--- config.mk ---
export PLATFORM = asap7
export DESIGN_NAME = lsu_seq_flat
export DESIGN_NICKNAME = d
export VERILOG_FILES = /design/src/rtl/core_pkg.sv /design/src/rtl/lsu_seq_if.sv /design/src/rtl/lsu_decode.sv /design/src/rtl/lsu_seq.sv /design/src/flat_wrapper.sv
export SDC_FILE = /design/constraint.sdc
export NUM_CORES = 1
export LEC_CHECK = 0
export CAP_MARGIN = 20
export CELL_PAD_IN_SITES_DETAIL_PLACEMENT = 0
export CELL_PAD_IN_SITES_GLOBAL_PLACEMENT = 1
export CORE_ASPECT_RATIO = 2
export CORE_MARGIN = 1.2
export CORE_UTILIZATION = 31
export CORNER = BC
export DETAILED_ROUTE_END_ITERATION = 7
export DONT_BUFFER_PORTS = 1
export PLACE_DENSITY = 0.62
export SYNTH_ARGS = -nofsm -noshare
export SYNTH_HDL_FRONTEND = slang
export SYNTH_SLANG_ARGS = --single-unit
--- constraint.sdc ---
# times in ps, capacitances in fF
create_clock -name clk -period 880 [get_ports clk]
set_input_delay 88 -clock clk [delete_from_list [all_inputs] [get_ports clk]]
set_output_delay 88 -clock clk [all_outputs]
set_load 0.5 [all_outputs]
--- src/rtl/core_pkg.sv ---
// Shared constants and types for the load/store sequencer slice.
package core_pkg;

  typedef enum logic [2:0] {
    ST_FETCH   = 3'd0,
    ST_DECODE  = 3'd1,
    ST_EXECUTE = 3'd2,
    ST_MEM     = 3'd3,
    ST_WB      = 3'd4,
    ST_TRAP    = 3'd5
  } state_t;

  localparam logic [6:0] OP_LOAD  = 7'b0000011;
  localparam logic [6:0] OP_STORE = 7'b0100011;

  localparam logic [2:0] F3_B  = 3'd0;
  localparam logic [2:0] F3_H  = 3'd1;
  localparam logic [2:0] F3_W  = 3'd2;
  localparam logic [2:0] F3_BU = 3'd4;
  localparam logic [2:0] F3_HU = 3'd5;

  localparam logic [1:0] TC_LOAD_MIS  = 2'd0;
  localparam logic [1:0] TC_STORE_MIS = 2'd1;
  localparam logic [1:0] TC_BAD_F3    = 2'd2;

  // One-hot size/sign strobes, order matches the memory-side port list.
  typedef struct packed {
    logic lb;
    logic lbu;
    logic lh;
    logic lhu;
    logic lw;
    logic sb;
    logic sh;
    logic sw;
  } strb_t;

endpackage

--- src/rtl/lsu_seq_if.sv ---
// Memory-side bus between the sequencer and the unified memory.
interface lsu_seq_if;
  logic [31:0] address;
  logic [31:0] data_in;
  logic [31:0] mem_rdata;
  logic        enabled;
  logic        load_enable;
  logic        store_enable;
  logic        is_lb, is_lbu, is_lh, is_lhu, is_lw, is_sb, is_sh, is_sw;

  modport master (
    output address, data_in, enabled, load_enable, store_enable,
           is_lb, is_lbu, is_lh, is_lhu, is_lw, is_sb, is_sh, is_sw,
    input  mem_rdata
  );

  modport slave (
    input  address, data_in, enabled, load_enable, store_enable,
           is_lb, is_lbu, is_lh, is_lhu, is_lw, is_sb, is_sh, is_sw,
    output mem_rdata
  );
endinterface

--- src/rtl/lsu_decode.sv ---
// Combinational load/store decode: strobes, effective address, fault flags.
module lsu_decode
  import core_pkg::*;
(
  input  logic [31:0] instr,
  input  logic [31:0] rs1_val,
  output logic        is_load,
  output logic        is_store,
  output strb_t       strb,
  output logic [31:0] ea,
  output logic        bad_f3,
  output logic        misaligned
);
  logic [2:0]         funct3;
  logic signed [31:0] imm;
  logic               half;
  logic               word;
  logic               unused_rs1_field;

  assign funct3           = instr[14:12];
  assign is_load          = (instr[6:0] == OP_LOAD);
  assign is_store         = (instr[6:0] == OP_STORE);
  assign unused_rs1_field = ^instr[19:15];

  // Map funct3 to a size strobe; unsupported encodings raise bad_f3.
  always_comb begin
    strb   = '0;
    bad_f3 = 1'b0;
    if (is_load) begin
      case (funct3)
        F3_B:    strb.lb  = 1'b1;
        F3_H:    strb.lh  = 1'b1;
        F3_W:    strb.lw  = 1'b1;
        F3_BU:   strb.lbu = 1'b1;
        F3_HU:   strb.lhu = 1'b1;
        default: bad_f3   = 1'b1;
      endcase
    end else if (is_store) begin
      case (funct3)
        F3_B:    strb.sb = 1'b1;
        F3_H:    strb.sh = 1'b1;
        F3_W:    strb.sw = 1'b1;
        default: bad_f3  = 1'b1;
      endcase
    end
  end

  // Stores split their immediate around the rd field; everything else uses I-type.
  assign imm = is_store ? {{20{instr[31]}}, instr[31:25], instr[11:7]}
                        : {{20{instr[31]}}, instr[31:20]};
  assign ea  = rs1_val + $unsigned(imm);

  assign half       = strb.lh | strb.lhu | strb.sh;
  assign word       = strb.lw | strb.sw;
  assign misaligned = (half & ea[0]) | (word & (ea[1:0] != 2'b00));
endmodule

--- src/rtl/lsu_seq.sv ---
// Multi-cycle sequencer and load/store front-end for the unified memory.
module lsu_seq
  import core_pkg::*;
#(
  parameter logic [31:0] RESET_PC = 32'h0000_0000,
  parameter int          XLEN     = 32
) (
  input  logic            clk,
  input  logic            rst,
  input  logic            stall,
  input  logic [XLEN-1:0] instr,
  input  logic [XLEN-1:0] rs1_val,
  input  logic [XLEN-1:0] rs2_val,
  input  logic            trap_ack,
  output logic [2:0]      state,
  output logic [XLEN-1:0] pc,
  output logic            rd_we,
  output logic [4:0]      rd_addr,
  output logic [XLEN-1:0] load_result,
  output logic            trap,
  output logic [1:0]      trap_cause,
  output logic [XLEN-1:0] trap_addr,
  output logic [XLEN-1:0] instret,
  lsu_seq_if.master       mem
);
  state_t      state_q, state_d;
  logic        dec_load, dec_store, dec_bad_f3, dec_mis, fault;
  strb_t       dec_strb, strb_q;
  logic [31:0] dec_ea, address_q, data_in_q;
  logic        load_q, store_q, enabled_q;

  lsu_decode u_decode (
    .instr      (instr),
    .rs1_val    (rs1_val),
    .is_load    (dec_load),
    .is_store   (dec_store),
    .strb       (dec_strb),
    .ea         (dec_ea),
    .bad_f3     (dec_bad_f3),
    .misaligned (dec_mis)
  );

  assign fault = dec_bad_f3 | dec_mis;

  // State register.
  always_ff @(posedge clk) begin
    if (rst) state_q <= ST_FETCH;
    else     state_q <= state_d;
  end

  // Next state: one step per unstalled cycle; TRAP ignores stall and waits for ack.
  always_comb begin
    state_d = state_q;
    case (state_q)
      ST_FETCH:   if (!stall) state_d = ST_DECODE;
      ST_DECODE:  if (!stall) state_d = ST_EXECUTE;
      ST_EXECUTE: if (!stall) state_d = fault ? ST_TRAP : ST_MEM;
      ST_MEM:     if (!stall) state_d = ST_WB;
      ST_WB:      if (!stall) state_d = ST_FETCH;
      ST_TRAP:    if (trap_ack) state_d = ST_FETCH;
      default:    state_d = ST_FETCH;
    endcase
  end

  // Per-state register updates; rd_we is a single-cycle pulse after WB.
  always_ff @(posedge clk) begin
    if (rst) begin
      pc          <= RESET_PC;
      instret     <= '0;
      load_q      <= 1'b0;
      store_q     <= 1'b0;
      strb_q      <= '0;
      enabled_q   <= 1'b0;
      address_q   <= '0;
      data_in_q   <= '0;
      load_result <= '0;
      rd_we       <= 1'b0;
      rd_addr     <= '0;
      trap_cause  <= '0;
      trap_addr   <= '0;
    end else begin
      rd_we <= 1'b0;
      case (state_q)
        ST_FETCH: ;
        ST_DECODE: if (!stall) begin
          load_q  <= dec_load;
          store_q <= dec_store;
          strb_q  <= dec_strb;
          rd_addr <= instr[11:7];
        end
        ST_EXECUTE: if (!stall) begin
          address_q <= dec_ea;
          data_in_q <= rs2_val;
          if (fault) begin
            trap_addr  <= dec_ea;
            trap_cause <= dec_bad_f3 ? TC_BAD_F3 : (store_q ? TC_STORE_MIS : TC_LOAD_MIS);
          end else begin
            enabled_q <= load_q | store_q;
          end
        end
        ST_MEM: if (!stall) enabled_q <= 1'b0;
        ST_WB: if (!stall) begin
          if (load_q) load_result <= mem.mem_rdata;
          rd_we   <= load_q && (rd_addr != 5'd0);
          pc      <= pc + 32'd4;
          instret <= instret + 32'd1;
          load_q  <= 1'b0;
          store_q <= 1'b0;
          strb_q  <= '0;
        end
        ST_TRAP: if (trap_ack) begin
          pc      <= pc + 32'd4;
          load_q  <= 1'b0;
          store_q <= 1'b0;
          strb_q  <= '0;
        end
        default: begin
          load_q    <= 1'b0;
          store_q   <= 1'b0;
          strb_q    <= '0;
          enabled_q <= 1'b0;
        end
      endcase
    end
  end

  assign state = state_q;
  assign trap  = (state_q == ST_TRAP);

  // Reset gates the enable immediately so a store caught in MEM never lands.
  assign mem.enabled      = enabled_q & ~rst;
  assign mem.address      = address_q;
  assign mem.data_in      = data_in_q;
  assign mem.load_enable  = load_q;
  assign mem.store_enable = store_q;
  assign mem.is_lb        = strb_q.lb;
  assign mem.is_lbu       = strb_q.lbu;
  assign mem.is_lh        = strb_q.lh;
  assign mem.is_lhu       = strb_q.lhu;
  assign mem.is_lw        = strb_q.lw;
  assign mem.is_sb        = strb_q.sb;
  assign mem.is_sh        = strb_q.sh;
  assign mem.is_sw        = strb_q.sw;
endmodule

--- src/flat_wrapper.sv ---
// flat-port wrapper written by rule: the top's interface ports become plain ports
module lsu_seq_flat import core_pkg::*;
#(
  parameter logic [31:0] RESET_PC = 32'h0000_0000,
  parameter int          XLEN     = 32
)
  (clk, rst, stall, instr, rs1_val, rs2_val, trap_ack, state, pc, rd_we, rd_addr, load_result, trap, trap_cause, trap_addr, instret, mem_address, mem_data_in, mem_enabled, mem_load_enable, mem_store_enable, mem_is_lb, mem_is_lbu, mem_is_lh, mem_is_lhu, mem_is_lw, mem_is_sb, mem_is_sh, mem_is_sw, mem_mem_rdata);
  lsu_seq_if mem_i ();
  input  logic clk;
  input  logic rst;
  input  logic stall;
  input  logic [XLEN-1:0] instr;
  input  logic [XLEN-1:0] rs1_val;
  input  logic [XLEN-1:0] rs2_val;
  input  logic trap_ack;
  output logic [2:0] state;
  output logic [XLEN-1:0] pc;
  output logic rd_we;
  output logic [4:0] rd_addr;
  output logic [XLEN-1:0] load_result;
  output logic trap;
  output logic [1:0] trap_cause;
  output logic [XLEN-1:0] trap_addr;
  output logic [XLEN-1:0] instret;
  output wire logic [$bits(mem_i.address)-1:0] mem_address;
  output wire logic [$bits(mem_i.data_in)-1:0] mem_data_in;
  output wire logic [$bits(mem_i.enabled)-1:0] mem_enabled;
  output wire logic [$bits(mem_i.load_enable)-1:0] mem_load_enable;
  output wire logic [$bits(mem_i.store_enable)-1:0] mem_store_enable;
  output wire logic [$bits(mem_i.is_lb)-1:0] mem_is_lb;
  output wire logic [$bits(mem_i.is_lbu)-1:0] mem_is_lbu;
  output wire logic [$bits(mem_i.is_lh)-1:0] mem_is_lh;
  output wire logic [$bits(mem_i.is_lhu)-1:0] mem_is_lhu;
  output wire logic [$bits(mem_i.is_lw)-1:0] mem_is_lw;
  output wire logic [$bits(mem_i.is_sb)-1:0] mem_is_sb;
  output wire logic [$bits(mem_i.is_sh)-1:0] mem_is_sh;
  output wire logic [$bits(mem_i.is_sw)-1:0] mem_is_sw;
  input wire logic [$bits(mem_i.mem_rdata)-1:0] mem_mem_rdata;
  assign mem_address = mem_i.address;
  assign mem_data_in = mem_i.data_in;
  assign mem_enabled = mem_i.enabled;
  assign mem_load_enable = mem_i.load_enable;
  assign mem_store_enable = mem_i.store_enable;
  assign mem_is_lb = mem_i.is_lb;
  assign mem_is_lbu = mem_i.is_lbu;
  assign mem_is_lh = mem_i.is_lh;
  assign mem_is_lhu = mem_i.is_lhu;
  assign mem_is_lw = mem_i.is_lw;
  assign mem_is_sb = mem_i.is_sb;
  assign mem_is_sh = mem_i.is_sh;
  assign mem_is_sw = mem_i.is_sw;
  assign mem_i.mem_rdata = mem_mem_rdata;
  lsu_seq #(.RESET_PC(RESET_PC), .XLEN(XLEN)) u_core (.clk(clk), .rst(rst), .stall(stall), .instr(instr), .rs1_val(rs1_val), .rs2_val(rs2_val), .trap_ack(trap_ack), .state(state), .pc(pc), .rd_we(rd_we), .rd_addr(rd_addr), .load_result(load_result), .trap(trap), .trap_cause(trap_cause), .trap_addr(trap_addr), .instret(instret), .mem(mem_i));
endmodule
--- asap7_excerpts/config.mk ---
# Some lines of asap7/config.mk
# The design's config.mk overrides what is set with ?=.
export DONT_USE_CELLS          = *x1p*_ASAP7* *xp*_ASAP7*
export DONT_USE_CELLS          += SDF* ICG*
export IO_PLACER_H             ?= M4
export IO_PLACER_V             ?= M5
export PLACE_DENSITY ?= 0.60
export MIN_ROUTING_LAYER       ?= M2
export MIN_CLK_ROUTING_LAYER   ?= M4
export MAX_ROUTING_LAYER       ?= M7
--- asap7_excerpts/tech.lef ---
# Some lines of asap7/lef/asap7_tech_1x_201209.lef
LAYER M2
  TYPE ROUTING ;
  DIRECTION HORIZONTAL ;
  WIDTH 0.018 ;
  PITCH 0.045 0.036 ;
END M2
LAYER M3
  TYPE ROUTING ;
  DIRECTION VERTICAL ;
  PITCH 0.036 ;
  WIDTH 0.018 ;
END M3
LAYER M4
  TYPE ROUTING ;
  DIRECTION HORIZONTAL ;
  PITCH 0.048 ;
  WIDTH 0.024 ;
END M4
LAYER M5
  TYPE ROUTING ;
  DIRECTION VERTICAL ;
  PITCH 0.048 ;
  WIDTH 0.024 ;
END M5
LAYER M6
  TYPE ROUTING ;
  DIRECTION HORIZONTAL ;
  PITCH 0.064 ;
  WIDTH 0.032 ;
END M6
LAYER M7
  TYPE ROUTING ;
  DIRECTION VERTICAL ;
  PITCH 0.064 ;
  WIDTH 0.032 ;
  TYPE ROUTING ;
  DIRECTION VERTICAL ;
END M7
# Some lines of asap7/lef/asap7sc7p5t_28_R_1x_220121a.lef
SITE asap7sc7p5t
  CLASS CORE ;
  SIZE 0.054 BY 0.270 ;
END asap7sc7p5t
--- asap7_excerpts/setRC.tcl ---
# Some lines of asap7/setRC.tcl
# kohm/um and fF/um, for estimates until the routed wires are extracted.
set_layer_rc -layer M2 -resistance 4.62311E-02 -capacitance 1.84542E-01
set_layer_rc -layer M3 -resistance 3.63251E-02 -capacitance 1.53955E-01
set_layer_rc -layer M4 -resistance 2.03083E-02 -capacitance 1.89434E-01
set_layer_rc -layer M5 -resistance 1.93005E-02 -capacitance 1.71593E-01
set_layer_rc -layer M6 -resistance 1.18619E-02 -capacitance 1.76146E-01
set_layer_rc -layer M7 -resistance 1.25311E-02 -capacitance 1.47030E-01
set_wire_rc -signal -resistance 3.23151E-02 -capacitance 1.73323E-01
set_wire_rc -clock -resistance 5.13971E-02 -capacitance 1.44549E-01
--- asap7_excerpts/cells.lib ---
/* An excerpt, not the whole library; the values are those that the flow read. Cells: for some kinds
   of gate, the type with the most total area after synthesis of run 1. It also covers part of the
   worst setup path after layout of run 1. Some of that path's arcs have their delay table, with
   only the index points near the path's slews and loads. Of an arc's conditions, only those that
   set its delay on the path are kept. The other tables are samples, cut to their first index
   points. All files have the units and conditions of the first. Everything else is left out. */
/* asap7/lib/NLDM/asap7sc7p5t_AO_RVT_FF_nldm_211120.lib.gz */
library (asap7sc7p5t_AO_RVT_FF_nldm_211120) {
  delay_model : table_lookup;
  capacitive_load_unit (1,ff);
  leakage_power_unit : "1pW";
  time_unit : "1ps";
  voltage_unit : "1V";
  input_threshold_pct_fall : 50;
  input_threshold_pct_rise : 50;
  nom_temperature : 0;
  nom_voltage : 0.77;
  output_threshold_pct_fall : 50;
  output_threshold_pct_rise : 50;
  slew_lower_threshold_pct_fall : 10;
  slew_lower_threshold_pct_rise : 10;
  slew_upper_threshold_pct_fall : 90;
  slew_upper_threshold_pct_rise : 90;
  operating_conditions (PVT_0P77V_0C) {
    process : 1;
    temperature : 0;
    voltage : 0.77;
  }
  lu_table_template (delay_template_7x7_x1) {
    variable_1 : input_net_transition;
    variable_2 : total_output_net_capacitance;
  }
  cell (AO32x1_ASAP7_75t_R) {
    area : 0.11664;
    pin (Y) {
      direction : output;
      function : "(A1 * A2 * A3) + (B1 * B2)";
      timing () {
        related_pin : "A1";
        timing_sense : positive_unate;
        timing_type : combinational;
        when : "(A2 * A3 * B1 * !B2)";
        cell_fall (delay_template_7x7_x1) {
          index_1 ("20, 40, 80");
          index_2 ("0.72, 1.44, 2.88");
          values ( \
            "22.2745, 24.6839, 28.7364", \
            "25.8378, 28.3334, 32.4713", \
            "31.3692, 34.0293, 38.3003" \
          );
        }
      }
    }
    pin (A1) {
      direction : input;
      capacitance : 0.555933;
      rise_capacitance : 0.551033;
      fall_capacitance : 0.555933;
    }
    pin (A2) {
      direction : input;
      capacitance : 0.469737;
      rise_capacitance : 0.469737;
      fall_capacitance : 0.466388;
    }
    pin (A3) {
      direction : input;
      capacitance : 0.517448;
      rise_capacitance : 0.517448;
      fall_capacitance : 0.513832;
    }
    pin (B1) {
      direction : input;
      capacitance : 0.485909;
      rise_capacitance : 0.485159;
      fall_capacitance : 0.485909;
    }
    pin (B2) {
      direction : input;
      capacitance : 0.443089;
      rise_capacitance : 0.443089;
      fall_capacitance : 0.437955;
    }
  }
}
/* asap7/lib/NLDM/asap7sc7p5t_INVBUF_RVT_FF_nldm_220122.lib.gz */
library (asap7sc7p5t_INVBUF_RVT_FF_nldm_211120) {
  lu_table_template (delay_template_7x7_x1) {
    variable_1 : input_net_transition;
    variable_2 : total_output_net_capacitance;
  }
  cell (BUFx3_ASAP7_75t_R) {
    area : 0.08748;
    pin (Y) {
      direction : output;
      function : "A";
      timing () {
        related_pin : "A";
        timing_sense : positive_unate;
        timing_type : combinational;
        cell_rise (delay_template_7x7_x1) {
          index_1 ("80, 160");
          index_2 ("11.52, 23.04");
          values ( \
            "34.2457, 44.549", \
            "40.4207, 50.6544" \
          );
        }
      }
    }
    pin (A) {
      direction : input;
      capacitance : 0.693513;
      rise_capacitance : 0.693366;
      fall_capacitance : 0.693513;
    }
  }
  cell (INVx1_ASAP7_75t_R) {
    area : 0.04374;
    leakage_power () {
      value : 32.6162;
    }
    pin (Y) {
      direction : output;
      function : "!A";
    }
    pin (A) {
      direction : input;
      capacitance : 0.683716;
      rise_capacitance : 0.683678;
      fall_capacitance : 0.683716;
    }
  }
}
/* asap7/lib/NLDM/asap7sc7p5t_OA_RVT_FF_nldm_211120.lib.gz */
library (asap7sc7p5t_OA_RVT_FF_nldm_211120) {
  lu_table_template (delay_template_7x7_x1) {
    variable_1 : input_net_transition;
    variable_2 : total_output_net_capacitance;
  }
  cell (OA211x2_ASAP7_75t_R) {
    area : 0.11664;
    leakage_power () {
      value : 109.87;
    }
    pin (Y) {
      direction : output;
      function : "(A1 * B * C) + (A2 * B * C)";
      timing () {
        related_pin : "B";
        timing_sense : positive_unate;
        timing_type : combinational;
        when : "(A1 * !A2 * C)";
        cell_rise (delay_template_7x7_x1) {
          index_1 ("5, 10");
          index_2 ("1.44, 2.88, 5.76");
          values ( \
            "19.9853, 22.859, 27.6357", \
            "21.0047, 23.8775, 28.6563" \
          );
        }
      }
    }
    pin (A1) {
      direction : input;
      capacitance : 0.541166;
      rise_capacitance : 0.536639;
      fall_capacitance : 0.541166;
    }
    pin (A2) {
      direction : input;
      capacitance : 0.570419;
      rise_capacitance : 0.570067;
      fall_capacitance : 0.570419;
    }
    pin (B) {
      direction : input;
      capacitance : 0.437017;
      rise_capacitance : 0.437017;
      fall_capacitance : 0.430291;
    }
    pin (C) {
      direction : input;
      capacitance : 0.447261;
      rise_capacitance : 0.447261;
      fall_capacitance : 0.439142;
    }
  }
}
/* asap7/lib/NLDM/asap7sc7p5t_SIMPLE_RVT_FF_nldm_211120.lib.gz */
library (asap7sc7p5t_SIMPLE_RVT_FF_nldm_250407) {
  lu_table_template (delay_template_7x7) {
    variable_1 : input_net_transition;
    variable_2 : total_output_net_capacitance;
  }
  cell (OR2x2_ASAP7_75t_R) {
    area : 0.08748;
    pin (Y) {
      direction : output;
      function : "(A) + (B)";
      timing () {
        related_pin : "A";
        timing_sense : positive_unate;
        timing_type : combinational;
        cell_fall (delay_template_7x7) {
          index_1 ("5, 10");
          index_2 ("1.44, 2.88");
          values ( \
            "16.6202, 19.0773", \
            "17.8061, 20.2612" \
          );
        }
      }
    }
    pin (A) {
      direction : input;
      capacitance : 0.574119;
      rise_capacitance : 0.561511;
      fall_capacitance : 0.574119;
    }
    pin (B) {
      direction : input;
      capacitance : 0.572042;
      rise_capacitance : 0.572042;
      fall_capacitance : 0.571471;
    }
  }
}
/* asap7/lib/NLDM/asap7sc7p5t_SEQ_RVT_FF_nldm_220123.lib */
library (asap7sc7p5t_SEQ_RVT_FF_nldm_220123) {
  power_lut_template (passive_power_template_7x1) {
    variable_1 : input_transition_time;
  }
  cell (DFFHQNx1_ASAP7_75t_R) {
    area : 0.2916;
    leakage_power () {
      value : 150.698;
    }
    pin (QN) {
      direction : output;
      function : "IQN";
    }
    pin (CLK) {
      direction : input;
      capacitance : 0.52201;
      rise_capacitance : 0.517449;
      fall_capacitance : 0.52201;
      internal_power () {
        when : "(!D * !QN)";
        fall_power (passive_power_template_7x1) {
          index_1 ("5, 10");
          values ( \
            "0.729938, 0.724046" \
          );
        }
      }
    }
    pin (D) {
      direction : input;
      capacitance : 0.62135;
      rise_capacitance : 0.62135;
      fall_capacitance : 0.619256;
    }
    ff (IQN,IQNN) {
      clocked_on : "CLK";
      next_state : "!D";
    }
  }
}
# Word level (Yosys, flattened, before mapping)
# Index checks and enable logic that the tools add are counted.
[classes] addsub=3 eq_ne=18 mux=39 bitwise_logic=14 reduce_logical=20
[op_table] op="32-bit two-way mux" n=2
[op_table] op="32-bit one-hot mux with 2 select lines" n=1
[op_table] op="32-bit by 1-bit adder with 32-bit output (second input constant)" n=1
[op_table] op="32-bit by 3-bit adder with 32-bit output (second input constant)" n=1
[op_table] op="32-bit adder" n=1
[op_table] op="8-bit one-hot mux with 4 select lines" n=1
[op_table] op="3-bit two-way mux" n=9
[op_table] op="8-bit two-way mux" n=3
[op_table] op="3-bit one-hot mux with 6 select lines" n=1
[op_table] op="1-bit two-way mux" n=16
[op_table] op="2-bit inequality test (second input constant)" n=7
[op_table] op="3-bit == test (second input constant)" n=4
[op_table] op="5-bit two-way mux" n=2
[op_table] op="3-bit by 2-bit == test with 1-bit output (second input constant)" n=3
[op_table] op="3-bit AND reduction" n=3
[op_table] op="3-bit OR reduction" n=3
[op_table] op="1-bit one-hot mux with 4 select lines" n=2
[op_table] op="4-bit AND reduction" n=2
[op_table] op="7-bit by 2-bit == test with 1-bit output (second input constant)" n=1
[op_table] op="7-bit by 6-bit == test with 1-bit output (second input constant)" n=1
[op_table] op="3-bit by 1-bit == test with 1-bit output (second input constant)" n=2
[op_table] op="3-bit zero test" n=2
[op_table] op="1-bit bitwise OR" n=6
[op_table] op="2-bit AND reduction" n=3
[op_table] op="10 further kinds" n=17
[word_totals] register_bits=214 input_bits=132 out_inout_bits=215 word_cells=115

# Longest topological paths before layout
# Gate-level depths: netlist of run 1.
[depth] ltp_word=11 mapped_depth=13 depth_no_buf=12

# Modules after synthesis
# From an unflattened synthesis of run 1, not the netlist that was laid out.
[hier_totals] cells_unflattened=1457 hier_area_um2=177.905
[modules_own_cells] module="lsu_seq" n_inst=1 cells_each=1105 area_each_um2=139.793 seq_area_each_um2=61.819
[modules_own_cells] module="lsu_decode" n_inst=1 cells_each=352 area_each_um2=38.112 seq_area_each_um2=0.000

# Worst setup path before layout of run 1
# OpenSTA, ideal clock, no wires.
[synth_path] path_type="in2reg" from="input stall" to="register u_core.instret[31]" setup_ps=15.0 arrival_time_ps=369.1 t_required_ps=865.0 setup_slack_ps=495.9 stages=10 path_buffers=1 cell_sequence="BUFx2 -> OR5x1 -> OR5x1 -> OR4x1 -> OR4x1 -> OR2x2 -> OR4x1 -> OR4x1 -> XNOR2x1 -> AND2x2"
[synth_between] elab_chain_cells=2
[synth_rtl] item="from (decl)" line_no="flat_wrapper.sv:11" text="input logic stall;"
[synth_rtl] item="1-bit NOT (no line)"
[synth_rtl] item="2-bit AND reduction (no line)"
[synth_rtl] item="to (signal assigned)" line_no="lsu_seq.sv:106" text="instret <= instret + 32'd1;"
[synth_rtl] item="to (decl)" line_no="lsu_seq.sv:23" text="output logic [XLEN-1:0] instret,"
# No other way between the ends.
# A chain may end at the register's enable or synchronous reset.

# Worst setup path in the final report of run 1
[layout_path] from="input instr[6]" to="register u_core.trap_addr[25]"
[layout_between] elab_chain_cells=8 word_cells_on_any_way=18 classes_between="1 x add/sub; 2 x eq/ne; 6 x mux; 7 x bitwise; 2 x reduce/logical"
[layout_rtl] item="from (decl)" line_no="flat_wrapper.sv:12" text="input logic [XLEN-1:0] instr;"
[layout_rtl] item="7-bit by 6-bit == test with 1-bit output" line_no="lsu_decode.sv:22" text="assign is_store = (instr[6:0] == OP_STORE);"
[layout_rtl] item="5-bit two-way mux" line_no="lsu_decode.sv:49" text="assign imm = is_store ? {{20{instr[31]}}, instr[31:25], instr[11:7]}"
[layout_rtl] item="32-bit adder" line_no="lsu_decode.sv:51" text="assign ea = rs1_val + $unsigned(imm);"
[layout_rtl] item="named net u_core.dec_ea[1]" line_no="lsu_seq.sv:29" text="logic [31:0] dec_ea, address_q, data_in_q;"
[layout_rtl] item="2-bit nonzero test" line_no="lsu_decode.sv:55" text="assign misaligned = (half & ea[0]) | (word & (ea[1:0] != 2'b00));"
[layout_rtl] item="1-bit AND" line_no="lsu_decode.sv:55"
[layout_rtl] item="1-bit bitwise OR" line_no="lsu_decode.sv:55"
[layout_rtl] item="1-bit bitwise OR" line_no="lsu_seq.sv:43" text="assign fault = dec_bad_f3 | dec_mis;"
[layout_rtl] item="3-bit AND reduction (no line)"
[layout_rtl] item="to (signal assigned)" line_no="lsu_seq.sv:80" text="trap_addr <= '0;"
[layout_rtl] item="to (signal assigned)" line_no="lsu_seq.sv:95" text="trap_addr <= dec_ea;"
[layout_rtl] item="to (decl)" line_no="lsu_seq.sv:22" text="output logic [XLEN-1:0] trap_addr,"
# The timed path passes the listed nets, and every way through them passes these cells.

# The excerpt's cells in the synthesized netlist of run 1
[synth_cells_by_type] lib_cell="DFFHQNx1" n=212 total_area_um2=61.819
[synth_cells_by_type] lib_cell="OA211x2" n=125 total_area_um2=14.580
[synth_cells_by_type] lib_cell="INVx1" n=248 total_area_um2=10.848
[synth_cells_by_type] lib_cell="OR2x2" n=66 total_area_um2=5.774
[synth_cells_by_type] lib_cell="AO32x1" n=13 total_area_um2=1.516
[synth_cells_by_type] lib_cell="BUFx3" n=1 total_area_um2=0.087
[synth_cells_by_type] lib_cell="types not in the excerpt (30)" n=706 total_area_um2=71.369
[synth_cells_by_type] lib_cell="all cells" n=1371 total_area_um2=165.993

# Slew, load and delay along the final worst setup path of run 1
# Loads are pin plus wire capacitance. Wire resistance can move a delay away from a plain table lookup.
[layout_launch] path_type="in2reg" input_arrival_ps=88.0
[layout_arcs] lib_cell="OR2x2" pins="A to Y" edge_in_out="fall to fall" wire_delay_in_ps=0.1 input_transition_ps=0.2 fanout=1 load_cap_fF=0.60 arc_delay_ps=14.1 out_arrival_ps=102.1
[layout_arcs] lib_cell="OR5x1" pins="E to Y" edge_in_out="fall to fall" wire_delay_in_ps=0.0 input_transition_ps=5.8 fanout=9 load_cap_fF=8.17 arc_delay_ps=53.2 out_arrival_ps=155.3
[layout_arcs] lib_cell="AO21x1" pins="A2 to Y" edge_in_out="fall to fall" wire_delay_in_ps=2.6 input_transition_ps=52.5 fanout=3 load_cap_fF=3.12 arc_delay_ps=29.5 out_arrival_ps=187.4
[layout_arcs] lib_cell="NAND2x1" pins="B to Y" edge_in_out="fall to rise" wire_delay_in_ps=0.2 input_transition_ps=20.0 fanout=1 load_cap_fF=1.70 arc_delay_ps=13.6 out_arrival_ps=201.3
[layout_arcs] lib_cell="FAx1" pins="CI to SN" edge_in_out="rise to fall" wire_delay_in_ps=0.1 input_transition_ps=15.8 fanout=3 load_cap_fF=2.47 arc_delay_ps=50.9 out_arrival_ps=252.3
[layout_arcs] lib_cell="AO32x1" pins="A1 to Y" edge_in_out="fall to fall" wire_delay_in_ps=0.4 input_transition_ps=52.8 fanout=1 load_cap_fF=0.74 arc_delay_ps=27.7 out_arrival_ps=280.4
[layout_arcs] lib_cell="AO21x1" pins="A2 to Y" edge_in_out="fall to fall" wire_delay_in_ps=0.1 input_transition_ps=9.0 fanout=2 load_cap_fF=1.92 arc_delay_ps=18.0 out_arrival_ps=298.4
[layout_arcs] lib_cell="NAND2x1" pins="B to Y" edge_in_out="fall to rise" wire_delay_in_ps=0.1 input_transition_ps=13.5 fanout=21 load_cap_fF=21.17 arc_delay_ps=57.8 out_arrival_ps=356.3
[layout_arcs] lib_cell="BUFx3" pins="A to Y" edge_in_out="rise to rise" wire_delay_in_ps=9.9 input_transition_ps=157.1 fanout=15 load_cap_fF=14.59 arc_delay_ps=38.8 out_arrival_ps=405.0
[layout_arcs] lib_cell="AND2x2" pins="B to Y" edge_in_out="rise to rise" wire_delay_in_ps=8.6 input_transition_ps=45.7 fanout=1 load_cap_fF=0.79 arc_delay_ps=21.7 out_arrival_ps=435.3
[layout_arcs] lib_cell="AO21x1" pins="B to Y" edge_in_out="rise to rise" wire_delay_in_ps=0.1 input_transition_ps=7.4 fanout=1 load_cap_fF=0.49 arc_delay_ps=10.4 out_arrival_ps=445.7
[layout_arcs] lib_cell="OA211x2" pins="B to Y" edge_in_out="rise to rise" wire_delay_in_ps=0.0 input_transition_ps=7.7 fanout=1 load_cap_fF=0.78 arc_delay_ps=19.2 out_arrival_ps=464.9
[layout_path_end] arrival_time_ps=465.0 t_required_ps=932.5 setup_slack_ps=467.5

==> flow_summary_export.csv, run 1 <==
group,metric,value,unit
clock_tree,cts_hold_buf,0,
place,hpwl,3550,um
die,start_util,0.314,
die,fp.coreArea,528,um^2
worst_hold_path,min_path_type,"in -> reg",
place,place_area,167,um^2
place,dp_cells,1533,
cells_and_area,final_cells,1554,
critical_path,path_max_fanout,21,
critical_path,reg2reg_from,"u_core.state[1]",
place,port_buffers,0,
die,die_y,35.1,um
sta,skew,5.56,ps
critical_path,slowest_stage,"NAND2x1",
drt,vias,11500,
sta,rsz0062_at_grt,"false",
sta,max_freq,2420,MHz
cells_and_area,drive_gt1_frac,0.315,
cells_and_area,layout_common_cells,"INVx1 (247), DFFHQNx1 (212), OA211x2 (125), NAND2x1 (104), AO21x1 (70)",
die,dieArea,659,um^2
die,dieWidth,18.8,um
sta,timing.final.crit_share,0.469,
pwr,p_per_area,4250,nW/um^2
sta,fin_crit,413,ps
yosys,ys_warn_count,1,
drt,drc_errors,0,
critical_path,startpoint,"instr[6]",
cells_and_area,layout_commonest_cell,"INVx1",
critical_path,crit_top_cell,"AO21x1",
yosys,ys.flop_type,"DFFHQNx1",
global_route,track_usage,0.0804,
yosys,synthDistinctLibCells,36,
yosys,syn_area,166,um^2
yosys,seq_area_frac_synth,0.372,
cells_and_area,fin_area,172,um^2
critical_path,cp-end-kind,"register",
critical_path,reg2reg_to,"u_core.instret[29]",
critical_path,regToRegSetupSlack,506,ps
critical_path,cpPeakStageDelay,58,ps
cells_and_area,area_delta_synth_final,3.82,%
clock_tree,clk_latency,62,ps
global_route,grt_overflow,0,
pwr,vdd_ir_drop_max,3.07,mV
clock_tree,cts_root_buffer,"BUFx8",
global_route,grt_pass1_vias,11000,
sta,slew_headroom,0.227,
cells_and_area,nets,1442,
drt,initialDrtViolationCount,286,
global_route,grt_pass1_wl,6540,um
place,routabilityCongestion,0.527,
critical_path,cp.arrival,465,ps
pwr,p_leak,113,nW
die,io_pins,347,
clock_tree,cts_tree,"built",
clock_tree,cts_setup_buffers,0,
sta,setup_viol,0,
global_route,grt_start_max_net_pins,103,
critical_path,start_kind,"input pin",
sta,whs,28.3,ps
yosys,async_reset_ff_frac,0,
sta,tightest_slew,247,ps
pwr,p_total,0.732,mW
drt,wirelength,4620,um
drt,vias_per_cell,7.38,
clock_tree,ctsResizeCount,0,
critical_path,reg2reg_depth,10,
drt,dr.pass1.iters,4,
critical_path,worstPathCellList,"OR2x2 -> OR5x1 -> AO21x1 -> NAND2x1 -> FAx1 -> AO32x1 -> AO21x1 -> NAND2x1 -> BUFx3 -> AND2x2 -> AO21x1 -> OA211x2",
sta,hold_viol,0,
yosys,avgSynthCellArea,0.121,um^2
clock_tree,cts_max_path_buffers,3,
clock_tree,cts.clk_slew.worst_paths,15,ps
drt,drt-wirelength-per-cell,2.97,um
sta,slew_viol_final,0,
run,cap_violations,0,
drt,ant_nets,0,
critical_path,critical_path_class,"in -> reg",
clock_tree,clock-sinks,212,
die,rows,120,
clock_tree,h-tree-depth,1,
cells_and_area,antennaDiodeCount,0,
clock_tree,cts_buffers,13,
outcome,outcome,"finished, final reports clean",
yosys,synth_cells,1371,
sta,tns,0,ps
critical_path,cp-endpoint,"u_core.trap_addr[25]",
critical_path,worstPathRequired,933,ps
yosys,ys_seq_elements,212,
-- cell type report --
class                           count  area, um^2
Fill cell                        2518         356
Multi-Input combinational cell    826        87.2
Sequential cell                   212        61.8
Inverter                          248        10.9
Tap cell                          240        7.00
Clock buffer                       18        4.34
Timing Repair Buffer                6       0.758
Clock inverter                      2       0.233
Tie cell                            2      0.0875
-- cells in the mapped netlist (2+ instances only) --
cell type	instances	area (um^2)
OAI22x1	4	0.583
AND3x1	69	6.04
OR5x1	17	1.98
NOR3x1	2	0.321
OR2x2	66	5.77
OR3x1	45	3.94
OAI21x1	17	1.98
AND4x1	4	0.408
XNOR2x1	2	0.350
BUFx2	83	6.05
NAND2x1	104	9.10
OA22x2	2	0.292
OA31x2	4	0.875
XOR2x2	21	3.37
INVx1	248	10.8
DFFHQNx1	212	61.8
AO21x1	70	6.12
XNOR2x2	55	8.82
MAJx2	11	1.44
OA21x2	39	3.98
AO211x2	2	0.467
OA211x2	125	14.6
OR4x1	29	2.96
AND5x1	7	0.816
AO32x1	13	1.52
AND2x2	59	5.16
AOI21x1	17	1.98
AO221x1	4	0.583
NOR2x1	33	2.89
-- worst min path at each step --
stage / endpoint / depth (start not counted) / start / slack [ps]
after CTS: u_core.instret[22] / 1 / rst / 22
after global routing: u_core.trap_addr[12] / 1 / rst / 21
after floorplan: u_core.mem.address[31] / 2 / u_core.mem.address[31] / 44
after detailed placement: u_core.mem.address[31] / 2 / u_core.mem.address[31] / 45
final: u_core.trap_addr[12] / 1 / rst / 28
after global placement: u_core.mem.address[31] / 2 / u_core.mem.address[31] / 45
-- worst max-delay path: cells and delay by family --
kind | cells | cell delay, ps
AO/OA/AOI/OAI | 5 | 105
adder cells (fa/ha/maj) | 1 | 51
buffers and inverters | 1 | 39
AND/OR/NAND/NOR | 5 | 160
-- where the power goes --
group | switching, mW | internal, mW
logic | 0.0425 | 0.0463
clock network | 0.132 | 0.137
registers | 0.00308 | 0.371
total | 0.178 | 0.554
-- per-stage QoR --
step | utilization | worst slack (ps)
floorplan | - | 496
global placement | 0.317 | 410
detailed placement | 0.317 | 405
CTS | 0.326 | 476
global route | 0.326 | 459
finish | 0.326 | 468
-- cells by family after synthesis --
kind of cell,count (synthesis),synth area share
and+or+nand+nor,436,0.238
other,1,0.000264
buffers and inverters,332,0.102
AOI/OAI and AO/OA,300,0.201
adders and majority gates,12,0.00993
xor gates and xnor gates,78,0.0755
DFF,212,0.372
-- registers in the layout (all words and copies together), names as in the netlist, 2 cells and up --
register,cells
u_core.instret,32
u_core.mem.address,32
u_core.state,3
u_core.trap_cause,2
u_core.mem.data_in,32
u_core.rd_addr,5
u_core.trap_addr,32
u_core.load_result,32
u_core.pc,30
-- routing by layer --
metal	track usage	wire length [um]	vias to the layer above
M1	-	-	4394
M2	0.138	1390	6160
M3	0.175	2310	732
M4	0.0463	632	181
M5	0.0310	289	0
M6	0	0	0
M7	0	0	-
(Power assumes the default switching activity.)
==> run 2: changes to the inputs <==
Settings changed: ABC_AREA set to 1, PLACE_DENSITY 0.62 to 0.63.
Clock period 880 ps to 390 ps, I/O delays scaled along.
==> flow_summary_export.csv, run 2 <==
group,metric,value,unit
critical_path,worstPathCellList,"INVx3 -> OR3x1 -> NOR2x2 -> INVx3 -> AND2x4 -> NOR2x1 -> AND3x1 -> AND3x1 -> AND2x2 -> OA211x2",
drt,wirelength,5270,um
critical_path,slowest_stage,"DFFHQNx1",
clock_tree,cts_setup_buffers,0,
clock_tree,cts_tree,"built",
drt,dr.pass1.iters,4,
place,pre_cts_slack,45.8,ps
critical_path,reg2reg_to,"u_core.pc[8]",
die,start_util,0.314,
pwr,comb_power_share,0.202,
pwr,seqPwrFrac,0.454,
pwr,pwr-share-clk,0.343,
pwr,vdd_ir_drop_max,3.09,mV
place,port_buffers,0,
drt,initialDrtViolationCount,168,
worst_hold_path,min_delay_path_depth,4,
global_route,grt_start_max_net_pins,67,
global_route,grt_pass1_wl,7610,um
worst_hold_path,worstHoldEndpoint,"u_core.trap_addr[1]",
critical_path,cp-end-kind,"register",
cells_and_area,multi_input_area,101,um^2
pwr,p_leak,124,nW
cells_and_area,layout_commonest_cell,"INVx1",
outcome,outcome,"finished, final reports clean",
global_route,grt_pass1_vias,12800,
sta,tightest_slew,232,ps
place,hpwl,4070,um
clock_tree,cts_buffers,13,
cells_and_area,area_delta_synth_final,9.58,%
die,dieWidth,19.6,um
clock_tree,clock-sinks,212,
yosys,yosys.area.top_type,"DFFHQNx1",
yosys,async_reset_ff_frac,0,
clock_tree,clk_latency,62,ps
sta,setup_slack,84.4,ps
run,cap_violations,0,
yosys,synth_common_cells,"INVx1 (314), DFFHQNx1 (212), AO21x1 (136)",
cells_and_area,layout_common_cells,"INVx1 (313), DFFHQNx1 (212), AO21x1 (136), OA21x2 (129), AOI21x1 (122)",
die,rows,126,
cells_and_area,drive_gt1_frac,0.305,
sta,rsz0062_at_grt,"false",
drt,vias,13300,
yosys,synthDistinctLibCells,36,
drt,ant_nets,0,
sta,tns,0,ps
yosys,yosys.cell_count.top_type,"INVx1",
yosys,synthTopCellsByArea,"DFFHQNx1 (34%), AOI21x1 (7.8%), INVx1 (7.5%)",
critical_path,start_kind,"register",
pwr,p_per_area,9650,nW/um^2
worst_hold_path,min_path_type,"in -> reg",
yosys,synth_top_area_share,0.338,
critical_path,reg2reg_from,"u_core.state[0]",
sta,setup_viol,0,
drt,vias_per_cell,6.99,
die,die_y,36.7,um
cells_and_area,final_cells,1911,
drt,drt-wirelength-per-cell,2.76,um
sta,timing.final.crit_share,0.784,
yosys,syn_area,183,um^2
place,routabilityCongestion,0.564,
sta,max_freq,3270,MHz
pwr,p_sw_frac,0.289,
global_route,track_usage,0.0851,
sta,slew_headroom,0.276,
die,fp.coreArea,582,um^2
die,dieArea,719,um^2
yosys,synth_cells,1572,
critical_path,worstPathRequired,444,ps
critical_path,reg2reg_depth,10,
sta,skew,4.28,ps
yosys,ys_warn_count,1,
clock_tree,cts_root_buffer,"BUFx8",
pwr,power.internal,1.37,mW
drt,drc_errors,0,
clock_tree,cts_max_path_buffers,3,
critical_path,path_max_fanout,15,
sta,slew_viol_final,0,
cells_and_area,register_area,61.8,um^2
critical_path,path_delay_family,"simple AND/OR/NAND/NOR gates",
critical_path,cp.arrival,359,ps
cells_and_area,fin_area,200,um^2
yosys,ys.flop_type,"DFFHQNx1",
pwr,switchingPower,0.558,mW
clock_tree,cts.clk_slew.worst_paths,15,ps
yosys,avgSynthCellArea,0.116,um^2
place,place_area,186,um^2
worst_hold_path,holdCritStartpoint,"rs1_val[0]",
die,io_pins,347,
place,dp_cells,1769,
critical_path,regToRegSetupSlack,84,ps
critical_path,cpPeakStageDelay,53,ps
yosys,seq_area_frac_synth,0.338,
yosys,ys_seq_elements,212,
cells_and_area,antennaDiodeCount,0,
critical_path,startpoint,"u_core.state[0]",
global_route,grt_overflow,0,
pwr,p_total,1.93,mW
critical_path,critical_path_class,"reg -> reg",
cells_and_area,fillers,2769,
sta,fin_crit,306,ps
clock_tree,h-tree-depth,1,
critical_path,worstPathBufferInverterCount,2,
sta,hold_viol,0,
cells_and_area,nets,1786,
## run 2: changes by cell type in the layout (fill, tap and decap cells not counted), moves of 66 or more
cell | previous run | this run
OA21x2 | 39 | 129
OA211x2 | 125 | 45
AO21x1 | 70 | 136
BUFx2 | 2 | 121
INVx1 | 247 | 313
AOI21x1 | 17 | 122
## run 2: power groups by stage
stage | logic (mW) | registers, mW | clock network (mW)
after floorplan | 0.325 | 0.905 | 0
after global placement | 0.351 | 0.907 | 0
after detailed placement | 0.352 | 0.907 | 0
after CTS | 0.394 | 0.879 | 0.677
after global routing | 0.410 | 0.878 | 0.699
final | 0.391 | 0.878 | 0.663
## run 2: how the worst max path moves through the flow
stage                                       to  slack [ps]  depth (start not counted)
after floorplan           u_core.trap_addr[27]          81                         14
after global placement    u_core.trap_addr[14]          49                         14
after detailed placement  u_core.trap_addr[14]          46                         14
after CTS                         u_core.pc[8]          84                         10
after global routing              u_core.pc[8]          70                         10
final                             u_core.pc[8]          84                         10
## run 2: layout make-up
type	instances	area share
multi-input combinational	968	0.505
tap	252	0.0367
tie	2	0.000437
clock buffer	15	0.0220
timing repair buffer	136	0.0518
clock inverter	6	0.00444
sequential	212	0.309
inverter	320	0.0706
## run 2: worst min-delay path, cell delays in order
cell,delay [ps]
OAI21x1,6
FAx1,12
INVx1,12
AOI21x1,8
## run 2: cells by family (layout without fill, tap and decap cells)
group	count (synthesis)	after routing	synth area share
AOI/OAI and AO/OA	496	496	0.288
xor gates and xnor gates	57	57	0.0500
adders and majority gates	2	2	0.00184
buffers and inverters	391	477	0.108
DFF	212	212	0.338
other	1	2	0.000239
and+or+nand+nor	413	413	0.214
## run 2: timing repair
| item | CTS | global route |
|---|---|---|
| resized for setup | 0 | 0 |
| endpoints found under the hold margin | 91 | 2 |
| hold buffers | 120 | 1 |
## run 2: through the flow
step	utilization	hold slack, ps
after floorplan	-	35.1
after global placement	0.320	36.2
after detailed placement	0.320	36.3
after CTS	0.344	0.0637
after global routing	0.344	0.115
final	0.344	3.30
## run 2: metal layers
layer	vias up	track usage	routed length, um
M7	-	0	0
M6	0	0	0
M5	0	0.0255	241
M4	155	0.0433	620
M3	719	0.196	2770
M2	7224	0.145	1630
M1	5251	-	-
==> run 3: changes to the inputs <==
Settings changed: PLACE_DENSITY 0.63 to 0.65.
Clock period 390 ps to 280 ps, I/O delays scaled along.
==> flow_summary_export.csv, run 3 (synthesized netlist as in run 2, its figures left out) <==
group,metric,value,unit
cells_and_area,antennaDiodeCount,0,
sta,fin_crit,264,ps
cells_and_area,fillers,2718,
die,dieWidth,19.6,um
sta,slew_headroom,0.339,
critical_path,crit_top_cell,"AND3x1",
place,place_area,189,um^2
critical_path,reg2reg_from,"u_core.state[1]",
sta,setup_viol,0,
clock_tree,cts_hold_buf,215,
pwr,switchingPower,0.768,mW
drt,dr.pass1.iters,5,
clock_tree,cts_root_buffer,"BUFx8",
cells_and_area,layout_commonest_cell,"INVx1",
critical_path,reg2reg_depth,10,
critical_path,critical_path_class,"reg -> reg",
global_route,track_usage,0.0870,
pwr,comb_power_share,0.214,
critical_path,cpPeakStageDelay,45,ps
sta,slew_viol_final,0,
die,die_y,36.7,um
cells_and_area,nets,1912,
drt,initialDrtViolationCount,230,
critical_path,worstPathCellList,"BUFx3 -> AND3x1 -> NAND2x1 -> AND2x4 -> NOR2x1 -> AND3x1 -> AND3x1 -> AND2x2 -> NOR2x1 -> OA21x2",
place,port_buffers,0,
drt,ant_nets,0,
cells_and_area,multi_input_area,102,um^2
drt,wirelength,5310,um
drt,drt-wirelength-per-cell,2.61,um
pwr,vdd_ir_drop_max,4.46,mV
critical_path,path_max_fanout,10,
worst_hold_path,min_path_type,"in -> reg",
cells_and_area,register_area,61.8,um^2
clock_tree,clock-sinks,212,
cells_and_area,layout_common_cells,"INVx1 (312), BUFx2 (216), DFFHQNx1 (212), AO21x1 (136), OA21x2 (129)",
cells_and_area,area_delta_synth_final,15.4,%
pwr,seqPwrFrac,0.443,
run,cap_violations,0,
die,start_util,0.314,
pwr,power.internal,1.99,mW
die,dieArea,719,um^2
critical_path,startpoint,"u_core.state[1]",
worst_hold_path,holdCritStartpoint,"instr[12]",
place,pre_cts_slack,-7.52,ps
clock_tree,clk_latency,62,ps
global_route,grt_overflow,0,
clock_tree,cts_max_path_buffers,3,
die,rows,126,
pwr,p_sw_frac,0.279,
outcome,outcome,"finished, final reports clean",
drt,vias_per_cell,6.81,
clock_tree,h-tree-depth,1,
critical_path,slowest_stage,"DFFHQNx1",
global_route,grt_pass1_vias,13400,
clock_tree,cts.clk_slew.worst_paths,16,ps
die,io_pins,347,
drt,drc_errors,0,
sta,tightest_slew,212,ps
global_route,grt_start_max_net_pins,91,
sta,skew,4.11,ps
critical_path,worstPathRequired,337,ps
critical_path,cp-end-kind,"register",
clock_tree,cts_tree,"built",
sta,max_freq,3780,MHz
drt,vias,13900,
critical_path,cp.arrival,321,ps
cells_and_area,fin_area,211,um^2
sta,whs,3.04,ps
sta,rsz0062_at_grt,"false",
die,fp.coreArea,582,um^2
clock_tree,cts_buffers,13,
sta,setup_slack,15.6,ps
clock_tree,cts_setup_buffers,0,
place,hpwl,4080,um
pwr,p_leak,135,nW
critical_path,start_kind,"register",
pwr,p_per_area,13100,nW/um^2
cells_and_area,drive_gt1_frac,0.357,
sta,timing.final.crit_share,0.944,
sta,hold_viol,0,
pwr,pwr-share-clk,0.343,
place,routabilityCongestion,0.558,
worst_hold_path,min_delay_path_depth,4,
global_route,grt_pass1_wl,7810,um
## run 3: cell types whose count changed in the layout (fill, tap and decap cells not counted), moves of 2 or more
cell     delta
NAND2x2     +3
NAND2x1     -3
BUFx2      +95
BUFx3      +25
BUFx6f      +5
INVx3       +2
INVx6       -2
## run 3: power groups by stage
| stage | clock [mW] | combinational, mW | sequential [mW] |
|---|---|---|---|
| after floorplan | 0 | 0.454 | 1.26 |
| after global placement | 0 | 0.506 | 1.26 |
| after detailed placement | 0 | 0.508 | 1.26 |
| after CTS | 0.966 | 0.592 | 1.22 |
| after global routing | 0.994 | 0.619 | 1.22 |
| final | 0.946 | 0.590 | 1.22 |
## run 3: path summary, 6_finish.rpt
check	to	slack (ps)
max	u_core.pc[7]	16
min	u_core.mem.is_lbu	3
max reg2reg	u_core.pc[7]	16
min reg2reg	u_core.trap_addr[2]	37
## run 3: routing by layer
layer  routed length (um)  vias to the layer above  track usage
M1                      -                     5502            -
M2                   1700                     7412        0.157
M3                   2820                      806        0.201
M4                    572                      144       0.0374
M5                    209                        0       0.0232
M6                      0                        0            0
M7                      0                        -            0
## run 3: layout make-up
class	count	share of cell area
Multi-Input combinational cell	968	0.482
Sequential cell	212	0.293
Timing Repair Buffer	262	0.0966
Inverter	320	0.0672
Tap cell	252	0.0348
Clock buffer	17	0.0235
Clock inverter	4	0.00256
Tie cell	2	0.000415
## run 3: worst max-delay path: cells and delay by family (launching register included)
family | cells | cell delay [ps]
flip-flops | 1 | 45
buffers and inverters | 1 | 18
AND/OR/NAND/NOR | 8 | 169
AO/OA/AOI/OAI | 1 | 19
## run 3: metrics by stage
step	util	TNS (ps)	instances	power, mW
floorplan	-	-303	1573	1.71
global placement	0.325	-121	1799	1.77
detailed placement	0.325	-157	1799	1.77
CTS	0.362	0	2035	2.78
global route	0.362	0	2037	2.84
finish	0.362	0	2037	2.76
